`src/rtl/regfile_wb_arb.sv`:
```
// ---------------------------------------------------------------------------
// regfile_wb_arb
//
// Shares the single write port of the 32x64 integer register file between
// the ALU/EX writeback path and the LSU load path. It also keeps a
// pending-write scoreboard that decode uses to stall on RAW hazards.
//
// Arbitration is round-robin between the two requesters. The winning
// request is registered into a one-cycle output stage (we_o/waddr_o/wdata_o),
// and the regfile commits it on the following edge. A write to x0 still
// completes its handshake, but it never raises we_o.
//
// Ports:
//   clk, rst_n            clock, asynchronous active-low reset
//   flush_i               synchronous flush: blocks grants, clears pending,
//                         kills the output-stage write on that edge
//   alu_valid_i/ready_o   ALU writeback handshake (+ waddr/wdata)
//   lsu_valid_i/ready_o   LSU writeback handshake (+ waddr/wdata)
//   iss_valid_i, iss_rd_i destination of an instruction issued this cycle
//   we_o, waddr_o, wdata_o  registered regfile write port
//   pending_o             bit i set = register i has an outstanding write
// ---------------------------------------------------------------------------
module regfile_wb_arb #(
    parameter int XLEN = 64,
    parameter int NREG = 32,
    parameter int AW   = 5
) (
    input  logic            clk,
    input  logic            rst_n,
    input  logic            flush_i,

    input  logic            alu_valid_i,
    output logic            alu_ready_o,
    input  logic [AW-1:0]   alu_waddr_i,
    input  logic [XLEN-1:0] alu_wdata_i,

    input  logic            lsu_valid_i,
    output logic            lsu_ready_o,
    input  logic [AW-1:0]   lsu_waddr_i,
    input  logic [XLEN-1:0] lsu_wdata_i,

    input  logic            iss_valid_i,
    input  logic [AW-1:0]   iss_rd_i,

    output logic            we_o,
    output logic [AW-1:0]   waddr_o,
    output logic [XLEN-1:0] wdata_o,
    output logic [NREG-1:0] pending_o
);

    typedef enum logic {
        GRANT_ALU = 1'b0,
        GRANT_LSU = 1'b1
    } grant_e;

    grant_e            last_grant_q, last_grant_d;
    logic              we_q, we_d;
    logic [AW-1:0]     waddr_q, waddr_d;
    logic [XLEN-1:0]   wdata_q, wdata_d;
    logic [NREG-1:0]   pending_q, pending_d;

    // -----------------------------------------------------------------------
    // Arbitration. The ALU wins if it is the only requester, or if both
    // request and the LSU won last time. Otherwise the LSU gets the port
    // whenever it asks. Ready stays low while in reset so that nothing is
    // consumed before the state is valid.
    // -----------------------------------------------------------------------
    always_comb begin
        // NOTE: every combinational output gets a default first, so no path
        // leaves it unassigned and no latch is inferred.
        alu_ready_o = 1'b0;
        lsu_ready_o = 1'b0;
        if (rst_n && !flush_i) begin
            if (alu_valid_i && (!lsu_valid_i || last_grant_q == GRANT_LSU)) begin
                alu_ready_o = 1'b1;
            end else if (lsu_valid_i) begin
                lsu_ready_o = 1'b1;
            end
        end
    end

    // -----------------------------------------------------------------------
    // Output stage and round-robin pointer. A ready implies the matching
    // valid, so a ready here means a transfer happens this edge. Flush never
    // produces a ready, so it falls through to we_d = 0.
    // -----------------------------------------------------------------------
    always_comb begin
        last_grant_d = last_grant_q;
        we_d         = 1'b0;
        waddr_d      = waddr_q;
        wdata_d      = wdata_q;
        if (alu_ready_o) begin
            last_grant_d = GRANT_ALU;
            we_d         = (alu_waddr_i != '0);
            waddr_d      = alu_waddr_i;
            wdata_d      = alu_wdata_i;
        end else if (lsu_ready_o) begin
            last_grant_d = GRANT_LSU;
            we_d         = (lsu_waddr_i != '0);
            waddr_d      = lsu_waddr_i;
            wdata_d      = lsu_wdata_i;
        end
    end

    // -----------------------------------------------------------------------
    // Scoreboard. A new issue to a register takes priority over the retiring
    // write to that register: the new producer supersedes the old one, so
    // the bit must stay set. x0 never becomes pending.
    // -----------------------------------------------------------------------
    always_comb begin
        pending_d = pending_q;
        for (int i = 1; i < NREG; i++) begin
            if (flush_i) begin
                pending_d[i] = 1'b0;
            end else if (iss_valid_i && iss_rd_i == AW'(i)) begin
                pending_d[i] = 1'b1;
            end else if (we_q && waddr_q == AW'(i)) begin
                pending_d[i] = 1'b0;
            end
        end
        pending_d[0] = 1'b0;
    end

    // NOTE: sequential state uses non-blocking assignments only, so every
    // flop samples its pre-edge inputs no matter how the blocks are ordered.
    always_ff @(posedge clk or negedge rst_n) begin
        if (!rst_n) begin
            // NOTE: the scoreboard is ordinary control state. Decode trusts
            // it straight out of reset, so it is reset like every other flop
            // here. It is not left to power-up contents the way a RAM would be.
            last_grant_q <= GRANT_LSU;
            we_q         <= 1'b0;
            waddr_q      <= '0;
            wdata_q      <= '0;
            pending_q    <= '0;
        end else begin
            last_grant_q <= last_grant_d;
            we_q         <= we_d;
            waddr_q      <= waddr_d;
            wdata_q      <= wdata_d;
            pending_q    <= pending_d;
        end
    end

    assign we_o      = we_q;
    assign waddr_o   = waddr_q;
    assign wdata_o   = wdata_q;
    assign pending_o = pending_q;

endmodule

```
`config.mk`:
```
export PLATFORM = asap7
export DESIGN_NAME = regfile_wb_arb
export DESIGN_NICKNAME = d
export VERILOG_FILES = /design/src/rtl/regfile_wb_arb.sv
export SDC_FILE = /design/constraint.sdc
export NUM_CORES = 1
export LEC_CHECK = 0
export ABC_AREA = 0
export BUFFER_PORTS_ARGS = -buffer_cell BUFx4_ASAP7_75t_R
export CAP_MARGIN = 20
export CORE_MARGIN = 1
export CORE_UTILIZATION = 40
export CORNER = BC
export CTS_CLUSTER_DIAMETER = 40
export DETAILED_ROUTE_END_ITERATION = 6
export PLACE_DENSITY = 0.75
export SLEW_MARGIN = 0
export SYNTH_ARGS = -nofsm -noshare
export SYNTH_HDL_FRONTEND = slang
export SYNTH_SLANG_ARGS = --single-unit
```
`constraint.sdc`:
```
# times in ps, capacitances in fF
create_clock -name clk -period 234 [get_ports clk]
set_input_delay 23.4 -clock clk [delete_from_list [all_inputs] [get_ports clk]]
set_output_delay 23.4 -clock clk [all_outputs]
set_load 2 [all_outputs]
```
==> flow_summary_export.csv, run 1 <==
group,metric,value,unit
status,status,"complete, but fails checks",
status,violations,"setup timing",
global_route,overflow,0,
final_layout,drive_gt1_share,59.1,%
route,via_count,7339,
final_layout,area_delta_synth_final,39.6,%
final_layout,fin_util,56.7,%
clock_network,cts-resized-gates,0,
sta,setup_viol,23,
worst_setup_path,start_kind,"register",
final_layout,final.fill_count,1181,
power,sequentialPowerShare,35.8,%
route,drt-m2-wl,858,um
place,dpl-instance-area,124,um2
route,drt-pass1-iter-count,3,
global_route,grt_pass1_vias,6971,
worst_setup_path,cp_slowest_cell,"DFFASRHQNx1",
final_layout,final-seq-area,38.7,um2
clock_network,cts_tree,"built",
worst_setup_path,max_stage_delay,45,ps
yosys,syn_area,93.8,um2
run,drv_cap,0,
route,detail-route-antenna-nets,0,
final_layout,antenna_cells,0,
yosys,ys_seq_area_share,41.2,%
sta,tightest_slew,155,ps
power,switching_share,33.3,%
worst_setup_path,crit_path_max_fanout,50,
sta,slew_headroom,51.6,%
worst_setup_path,rrSetupSlack,-17,ps
worst_setup_path,worstSetupPathType,"reg -> reg",
clock_network,root_buffer,"BUFx4",
floorplan,dieHeight,17.3,um
yosys,synth_cells,666,
sta,hold_viol_final,0,
clock_network,clk-insertion-delay-late,50,ps
sta,fin_ws,-16.7,ps
sta,fin_skew,3.25,ps
final_layout,mostFrequentLayoutCells,"260 x BUFx4, 138 x AND2x2, 112 x INVx1, 102 x DFFASRHQNx1, 102 x TIEHIx1",
worst_setup_path,startpoint,"last_grant_q",
floorplan,io_pins,253,
route,finalWirelength,2360,um
route,wl_m4,295,um
sta,finalCriticalPeriod,251,ps
worst_setup_path,crit_chain,"AND2x2 > OR4x2 > BUFx3 > BUFx6f > OR2x2 > OA31x2 > BUFx2",
place,io_buffers,251,
power,switching_power,0.000618,W
clock_network,clk_pin_slew,24,ps
worst_setup_path,worstPathRequired,283,ps
route,wl_m3,1060,um
place,dp_hpwl,1740,um
power,pwr-share-comb,43.1,%
worst_hold_path,hold_path_class,"in -> async",
final_layout,final_common_cell,"BUFx4",
global_route,track_usage,9.39,%
route,avgRoutedWirePerCell,1.99,um
floorplan,initial_core_util,40.6,%
global_route,grt_max_degree,107,
yosys,yosysTopAreaCellShare,41.2,%
yosys,synth_area_per_cell,0.141,um2
worst_setup_path,endpoint_kind,"register",
worst_setup_path,ff2ff_path_depth,7,
route,vias_per_cell,6.19,
worst_setup_path,timing.rr.end,"wdata_o[17]",
route,drc,0,
worst_setup_path,path_depth,7,
final_layout,multi_input_area,45.7,um2
power,power_density,14100,nW/um2
power,ir_worst_vdd,3950,uV
worst_setup_path,cp-endpoint,"wdata_o[17]",
power,clock_power_share,21.1,%
power,internal-power,0.00124,W
clock_network,htree_levels,3,
worst_setup_path,critPathArrivalTime,300,ps
floorplan,core,231,um2
worst_setup_path,cp_top_family,"simple AND/OR/NAND/NOR gates",
clock_network,clockBufferDepth,2,
sta,fin_crit_sh,107,%
floorplan,rows,56,
clock_network,cts-buffers-inserted,9,
final_layout,num-nets-final,1217,
global_route,grt_pass1_wl,3610,um
yosys,synth_top_area_cell,"DFFASRHQNx1",
route,drt-initial-drc-count,80,
power,p_leak,73.1,nW
yosys,synth_cell_types,25,
sta,max_clock_freq,3.99,GHz
place,globalplace.congestion,0.575,
yosys,synth_warnings,1,
yosys,async_flop_share,100,%
worst_setup_path,critPathBufInv,3,
final_layout,fin_area,131,um2
route,top_layer_used,"M5",
yosys,ys.flop_type,"DFFASRHQNx1",
floorplan,die-area,300,um2
floorplan,chipWidth,17.3,um
sta,drv_slew,0,
worst_setup_path,r2r-start,"last_grant_q",
yosys,synth_area_leaders,"DFFASRHQNx1 41%, OA31x2 15%, AND2x2 13%, OR2x2 7.4%, INVx1 5.2%",
yosys,synth_seq_cells,102,
clock_network,clock_sinks,102,
power groups by stage:
stage	clock network, W	registers (W)	logic [W]
6_report	0.000390	0.000664	0.000800
5_1_grt	0.000416	0.000669	0.000832
4_1_cts	0.000398	0.000664	0.000779
3_5_place_dp	0	0.000680	0.000769
3_3_place_gp	0	0.000679	0.000765
2_1_floorplan	0	0.000675	0.000470
sequential cells by signal, indices dropped and copies added (netlist names):
name / flops
last_grant_q: 1
pending_o: 31
waddr_o: 5
wdata_o: 64
we_o: 1
stage by stage:
step	cells	setup TNS [ps]	worst slack (ps)	hold WS (ps)	total power (W)
floorplan	767	0	49.1	-2.39	0.00115
global placement	1104	0	31.7	41.6	0.00144
detailed placement	1104	0	32.1	42.7	0.00145
CTS	1136	0	5.88	0.218	0.00184
global route	1185	-15.5	-9.96	0.0274	0.00192
finish	1185	-102	-16.7	3.37	0.00185
worst min path at each step:
stage	from	end	cells after the start	slack, ps
after floorplan	rst_n	last_grant_q	0	-2
after global placement	last_grant_q	last_grant_q	1	42
after detailed placement	last_grant_q	last_grant_q	1	43
after CTS	alu_waddr_i[0]	waddr_o[0]	3	0.2
after global routing	alu_wdata_i[41]	wdata_o[41]	3	0.03
final	rst_n	waddr_o[0]	2	3
cell families after synthesis:
kind of cell | share of synthesized area (%)
other | 0.0932
buffers and inverters | 10.0
AOI/OAI and AO/OA | 23.1
DFF | 41.2
and+or+nand+nor | 25.6
cell type report:
type	instances	area share (%)
timing repair buffer	326	24.1
inverter	114	3.93
clock buffer	10	0.835
tap	112	2.49
sequential	102	29.5
timing repair inverter	1	0.0668
tie	103	3.44
multi-input combinational	411	34.9
clock inverter	6	0.812
layer usage:
layer	up-vias	global-route usage (%)
M1	2812	-
M2	3914	20.6
M3	466	17.4
M4	147	4.87
M5	0	3.68
M6	0	0
M7	-	0
Yosys cell counts (5+ instances only):
library cell,number
AND2x2,138
INVx1,112
DFFASRHQNx1,102
OR2x2,79
OA31x2,63
AO21x1,35
AOI21x1,33
BUFx2,26
OR3x1,14
NAND2x1,13
AND4x1,10
BUFx12f,8
OA21x2,7
AND3x1,6
OR4x1,5
repair_timing:
action                                  CTS  global route
hold buffers                             13            49
setup buffers                             2             0
endpoints found under the setup margin    1             7
endpoints found under the hold margin    13            42
cloned                                    1             0
pin swaps                                 1             1
Note: power is estimated with default switching activity, not from simulation.
==> run 2: changes to the inputs <==
--- a/config.mk
+++ b/config.mk
@@ -5,7 +5,7 @@
 export SDC_FILE = /design/constraint.sdc
 export NUM_CORES = 1
 export LEC_CHECK = 0
-export ABC_AREA = 0
+export ABC_AREA = 1
 export BUFFER_PORTS_ARGS = -buffer_cell BUFx4_ASAP7_75t_R
 export CAP_MARGIN = 20
 export CORE_MARGIN = 1
@@ -13,7 +13,8 @@
 export CORNER = BC
 export CTS_CLUSTER_DIAMETER = 40
 export DETAILED_ROUTE_END_ITERATION = 6
-export PLACE_DENSITY = 0.75
+export PLACE_DENSITY = 0.73
+export SETUP_SLACK_MARGIN = 50.0
 export SLEW_MARGIN = 0
 export SYNTH_ARGS = -nofsm -noshare
 export SYNTH_HDL_FRONTEND = slang
==> flow_summary_export.csv, run 2 <==
group,metric,value,unit
worst_setup_path,worstSetupPathType,"reg -> reg",
clock_network,root_buffer,"BUFx4",
floorplan,initial_core_util,41.1,%
worst_setup_path,crit_chain,"INVx1 > OAI21x1 > BUFx3 > AOI21x1 > BUFx3 > BUFx16f > NOR2x2 > NOR2x1",
final_layout,drive_gt1_share,32.9,%
floorplan,dieHeight,18.3,um
status,status,"complete, no violations",
power,sequentialPowerShare,34.3,%
route,detail-route-antenna-nets,0,
yosys,synth_cells,890,
global_route,grt_pass1_wl,4290,um
route,avgRoutedWirePerCell,1.88,um
final_layout,largest_register_ffs,64,
yosys,synth_warnings,1,
clock_network,cts_tree,"built",
worst_setup_path,cp_top_family,"buffers and inverters",
route,vias_per_cell,6.04,
yosys,async_flop_share,100,%
yosys,synth_cell_types,22,
worst_setup_path,crit_top_cell,"BUFx3",
worst_hold_path,whs_path_depth,5,
yosys,synth_seq_cells,102,
worst_setup_path,worstPathRequired,272,ps
place,dp_hpwl,2000,um
worst_setup_path,ff2ff_path_depth,8,
clock_network,clk_pin_slew,23,ps
sta,max_clock_freq,5.13,GHz
final_layout,num-nets-final,1507,
floorplan,core,258,um2
worst_setup_path,max_stage_delay,49,ps
place,io_buffers,251,
sta,rsz0062_at_grt,"yes",
final_layout,antenna_cells,0,
run,drv_cap,0,
global_route,overflow,0,
route,top_layer_used,"M5",
route,via_count,8936,
worst_setup_path,critPathArrivalTime,233,ps
final_layout,final.fill_count,1362,
sta,drv_slew,0,
yosys,synth_area_per_cell,0.119,um2
floorplan,chipWidth,18.3,um
power,power_density,13100,nW/um2
sta,setup_viol,0,
final_layout,fin_util,59.2,%
clock_network,clk-insertion-delay-late,51,ps
sta,hold_viol_final,0,
power,ir_worst_vdd,4280,uV
route,wl_m4,363,um
clock_network,cts-buffers-inserted,9,
floorplan,rows,59,
global_route,grt_max_degree,98,
yosys,synth_top_area_cell,"DFFASRHQNx1",
worst_setup_path,critPathBufInv,4,
final_layout,mostFrequentLayoutCells,"259 x BUFx4, 246 x INVx1, 129 x NOR2x1, 114 x BUFx2",
clock_network,clock_sinks,102,
place,globalplace.congestion,0.546,
worst_setup_path,endpoint_kind,"register",
sta,tightest_slew,140,ps
yosys,yosys-top-cells-count,"246 x INVx1, 148 x NOR2x1, 102 x DFFASRHQNx1, 102 x OAI21x1, 99 x NAND2x1",
power,switching_share,38.9,%
yosys,syn_area,106,um2
worst_hold_path,hold_path_class,"in -> reg",
final_layout,area_delta_synth_final,44.1,%
worst_setup_path,start_kind,"register",
route,drt-pass1-iter-count,3,
worst_setup_path,cp_slowest_cell,"DFFASRHQNx1",
global_route,track_usage,9.85,%
floorplan,die-area,334,um2
final_layout,final_common_cell,"BUFx4",
power,power,0.00200,W
worst_setup_path,path_depth,8,
yosys,yosysMostFrequentCell,"INVx1",
worst_setup_path,crit_path_max_fanout,7,
power,clock_power_share,19.0,%
yosys,ys_seq_area_share,36.5,%
power,pwr-share-comb,46.6,%
route,drt-m2-wl,980,um
yosys,ys.flop_type,"DFFASRHQNx1",
sta,finalCriticalPeriod,195,ps
clock_network,htree_levels,3,
sta,fin_tns_setup,0,ps
route,wl_m3,1300,um
route,finalWirelength,2780,um
floorplan,io_pins,253,
global_route,grt_pass1_vias,8456,
route,drt-initial-drc-count,76,
sta,fin_skew,3.85,ps
route,drc,0,
clock_network,clockBufferDepth,2,
yosys,yosysTopAreaCellShare,36.5,%
sta,slew_headroom,56.2,%
yosys,synth_area_leaders,"DFFASRHQNx1 36%, NOR2x1 12%, OAI21x1 11%, NAND3x1 10%, INVx1 10%",
power,switching_power,0.000777,W
power,p_leak,85.4,nW
sta,fin_crit_sh,83.3,%
power,internal-power,0.00122,W
==> run 2: worst reg2reg max path, stage delays in order, from the launching register on <==
cell and delay, ps:
DFFASRHQNx1 49, INVx1 14, OAI21x1 14, BUFx3 17, AOI21x1 25, BUFx3 23
BUFx16f 16, NOR2x2 17, NOR2x1 8
==> run 2: area by class of cell <==
type / count / area, um2 / area share (%)
inverter: 247 / 10.8 / 7.09
clock buffer: 10 / 1.15 / 0.755
multi-input combinational: 490 / 53.8 / 35.3
sequential: 102 / 38.7 / 25.3
tap: 118 / 3.44 / 2.25
timing repair buffer: 405 / 39.6 / 25.9
tie: 103 / 4.51 / 2.95
clock inverter: 5 / 0.685 / 0.449
==> run 2: routing by layer <==
| layer | vias up | global-route usage, % |
|---|---|---|
| M1 | 3470 | - |
| M2 | 4724 | 21.7 |
| M3 | 605 | 18.6 |
| M4 | 137 | 4.85 |
| M5 | 0 | 3.51 |
| M6 | 0 | 0 |
| M7 | - | 0 |
==> run 2: final timing paths <==
kind,slack [ps],startpoint,to
worst max-delay path,39,last_grant_q,wdata_o[3]
worst min-delay path,0.8,lsu_wdata_i[50],wdata_o[50]
worst max register to register,39,last_grant_q,wdata_o[3]
worst min register to register,46,pending_o[6],pending_o[6]
max in group asynchronous,166,rst_n,last_grant_q
min in group asynchronous,3,rst_n,wdata_o[62]
==> run 2: kinds of logic (layout without fill, tap and decap cells) <==
logic type / after synthesis / after routing / share of synthesized area (%)
simple gates: 353 / 353 / 34.3
flops: 102 / 102 / 36.5
compound gates: 137 / 137 / 15.1
other cells: 2 / 103 / 0.0826
buf+inv: 296 / 667 / 14.1
==> run 2: power by group through the flow <==
stage                     combinational [W]  sequential, W  clock, W
after global routing               0.000973       0.000689  0.000404
after CTS                          0.000890       0.000686  0.000385
after global placement             0.000833       0.000701         0
after detailed placement           0.000835       0.000702         0
final                              0.000931       0.000685  0.000380
after floorplan                    0.000509       0.000697         0
==> run 2: what timing repair did <==
action                     4_1_cts  5_1_grt
setup endpoints to repair       24       72
pin swaps                        3        3
setup buffers                    5        7
cloned                           1        7
hold endpoints to repair        84        6
gates resized for setup         13       52
hold buffers                   113        1
==> run 2: through the flow <==
step | hold slack, ps | worst slack [ps] | cells | instance area (um2)
6_report | 0.823 | 39.0 | 1480 | 153
5_1_grt | 0.189 | 31.0 | 1480 | 153
4_1_cts | 0.0415 | 44.4 | 1465 | 149
3_5_place_dp | 33.7 | 40.8 | 1331 | 138
3_3_place_gp | 33.8 | 42.0 | 1331 | 138
2_1_floorplan | -2.39 | 65.7 | 991 | 110
==> run 3: changes to the inputs <==
--- a/config.mk
+++ b/config.mk
@@ -13,7 +13,7 @@
 export CORNER = BC
 export CTS_CLUSTER_DIAMETER = 40
 export DETAILED_ROUTE_END_ITERATION = 6
-export PLACE_DENSITY = 0.73
+export PLACE_DENSITY = 0.76
 export SETUP_SLACK_MARGIN = 50.0
 export SLEW_MARGIN = 0
 export SYNTH_ARGS = -nofsm -noshare
==> constraint.sdc (replaced) <==
# times in ps, capacitances in fF
create_clock -name clk -period 160 [get_ports clk]
set_input_delay 16 -clock clk [delete_from_list [all_inputs] [get_ports clk]]
set_output_delay 16 -clock clk [all_outputs]
set_load 2 [all_outputs]
==> flow_summary_export.csv, run 3 (synthesis gave the netlist of run 2 again) <==
group,metric,value,unit
status,status,"complete, but fails checks",
status,violations,"setup timing",
route,drc,0,
floorplan,chipWidth,18.3,um
global_route,top_usage_layer,"M3",
route,avgRoutedWirePerCell,2.00,um
sta,setup_viol,72,
place,dp_hpwl,2110,um
global_route,grtUsagem4,5.53,%
floorplan,io_pins,253,
sta,hold_viol_final,0,
final_layout,antenna_cells,0,
worst_setup_path,worstPathRequired,144,ps
clock_network,htree_levels,3,
sta,rsz0062_at_grt,"yes",
worst_setup_path,max_stage_delay,46,ps
global_route,use_m2,23.9,%
route,drt-pass1-iter-count,4,
floorplan,core,258,um2
clock_network,clk-insertion-delay-late,50,ps
global_route,grt_use_m3,24.1,%
worst_setup_path,path_depth,5,
power,ir_worst_vdd,6450,uV
sta,tightest_slew,134,ps
route,wl_m3,1710,um
worst_setup_path,crit_path_max_fanout,2,
worst_setup_path,critPathArrivalTime,166,ps
final_layout,mostFrequentLayoutCells,"171 x BUFx3, 163 x INVx1, 158 x BUFx4, 148 x BUFx2, 113 x BUFx6f",
floorplan,initial_core_util,41.1,%
place,place_inst,1361,
floorplan,rows,59,
power,p_leak,116,nW
final_layout,largest_register_ffs,64,
worst_setup_path,cp_top_family,"buffers and inverters",
worst_setup_path,crit_top_cell,"BUFx6f",
route,wl_m4,480,um
place,io_buffers,251,
route,detail-route-antenna-nets,0,
clock_network,clk_pin_slew,24,ps
place,dpl-instance-area,142,um2
worst_setup_path,critPathBufInv,3,
clock_network,cts_tree,"built",
final_layout,area_delta_synth_final,72.7,%
sta,holdWs,0.0366,ps
worst_setup_path,endpoint_kind,"output pin",
global_route,grt_pass1_vias,9968,
global_route,grt_max_degree,57,
final_layout,fin_area,183,um2
route,finalWirelength,3390,um
floorplan,die-area,334,um2
sta,fin_ws,-22.4,ps
clock_network,cts-buffers-inserted,9,
route,drt-m2-wl,1040,um
sta,fin_crit_sh,114,%
final_layout,final.fill_count,1051,
clock_network,clock_sinks,102,
worst_setup_path,cp_slowest_cell,"DFFASRHQNx1",
worst_setup_path,crit_chain,"BUFx3 > AOI21x1 > BUFx6f > NOR2x2 > BUFx6f",
sta,max_clock_freq,5.48,GHz
clock_network,root_buffer,"BUFx4",
final_layout,final_cell_count_no_fill,1692,
worst_setup_path,ff2ff_path_depth,8,
worst_setup_path,r2r-start,"last_grant_q",
final_layout,num-nets-final,1719,
global_route,track_usage,11.7,%
worst_setup_path,start_kind,"register",
sta,drv_slew,0,
sta,slew_headroom,58.3,%
worst_setup_path,rrSetupSlack,-22,ps
final_layout,final_common_cell,"BUFx3",
run,drv_cap,0,
global_route,overflow,0,
worst_setup_path,timing.rr.end,"wdata_o[50]",
route,vias_per_cell,6.03,
floorplan,dieHeight,18.3,um
final_layout,drive_gt1_share,52.1,%
sta,fin_skew,3.34,ps
clock_network,clockBufferDepth,2,
power,power_density,20000,nW/um2
route,drt-initial-drc-count,165,
sta,fin_tns_setup,-1296,ps
place,globalplace.congestion,0.555,
global_route,grt_pass1_wl,5070,um
sta,finalCriticalPeriod,182,ps
worst_hold_path,hold_path_class,"in -> async",
worst_setup_path,worstSetupPathType,"reg -> out",
route,via_count,10197,
[run 3: where the power goes]
part           switching [W]  internal [W]  leakage [nW]
Sequential         0.0000821      0.000946          11.7
Clock               0.000359      0.000202          1.28
Combinational       0.000977       0.00110           103
[run 3: per-stage QoR]
stage               power [W]  util [%]  worst slack, ps
floorplan             0.00181         -             5.72
global placement      0.00232      55.2           -0.469
detailed placement    0.00232      55.2            -3.76
CTS                   0.00349      68.3            -21.6
global route          0.00376      70.9            -28.0
finish                0.00367      70.9            -22.4
[run 3: per-layer routing]
layer	vias to the layer above	part of all wire, %
M7	-	0
M6	0	0
M5	0	4.7
M4	160	14
M3	767	51
M2	5375	31
M1	3895	-
[run 3: worst reg2reg max path: stages, from the launching register on]
cell	delay (ps)
DFFASRHQNx1	46
INVx1	14
OAI21x1	14
BUFx3	17
AOI21x1	17
BUFx6f	23
BUFx12f	20
NOR2x2	10
NOR2x1	8
[run 3: final cells by class]
class / count / area [um2] / share of cell area (%)
Clock buffer: 10 / 1.15 / 0.629
Clock inverter: 5 / 0.889 / 0.486
Inverter: 247 / 12.1 / 6.59
Multi-Input combinational cell: 490 / 58.5 / 32.0
Sequential cell: 102 / 38.7 / 21.1
Tap cell: 118 / 3.44 / 1.88
Tie cell: 103 / 4.51 / 2.46
Timing Repair Buffer: 617 / 63.8 / 34.9
[run 3: worst max-delay path by stage]
stage / start / end / slack [ps]
floorplan: last_grant_q / waddr_o[1] / 6
detailed placement: rst_n / wdata_o[6] / -4
finish: last_grant_q / lsu_ready_o / -22
global route: last_grant_q / wdata_o[63] / -28
global placement: rst_n / wdata_o[6] / -0.5
CTS: last_grant_q / alu_ready_o / -22
[run 3: what timing repair did]
action / CTS / global route
setup endpoints to repair: 205 / 205
gates resized for setup: 379 / 22
hold endpoints to repair: 135 / 4
setup buffers: 102 / 62
hold buffers: 146 / 2
pin swaps: 51 / 27
cloned: 4 / 0
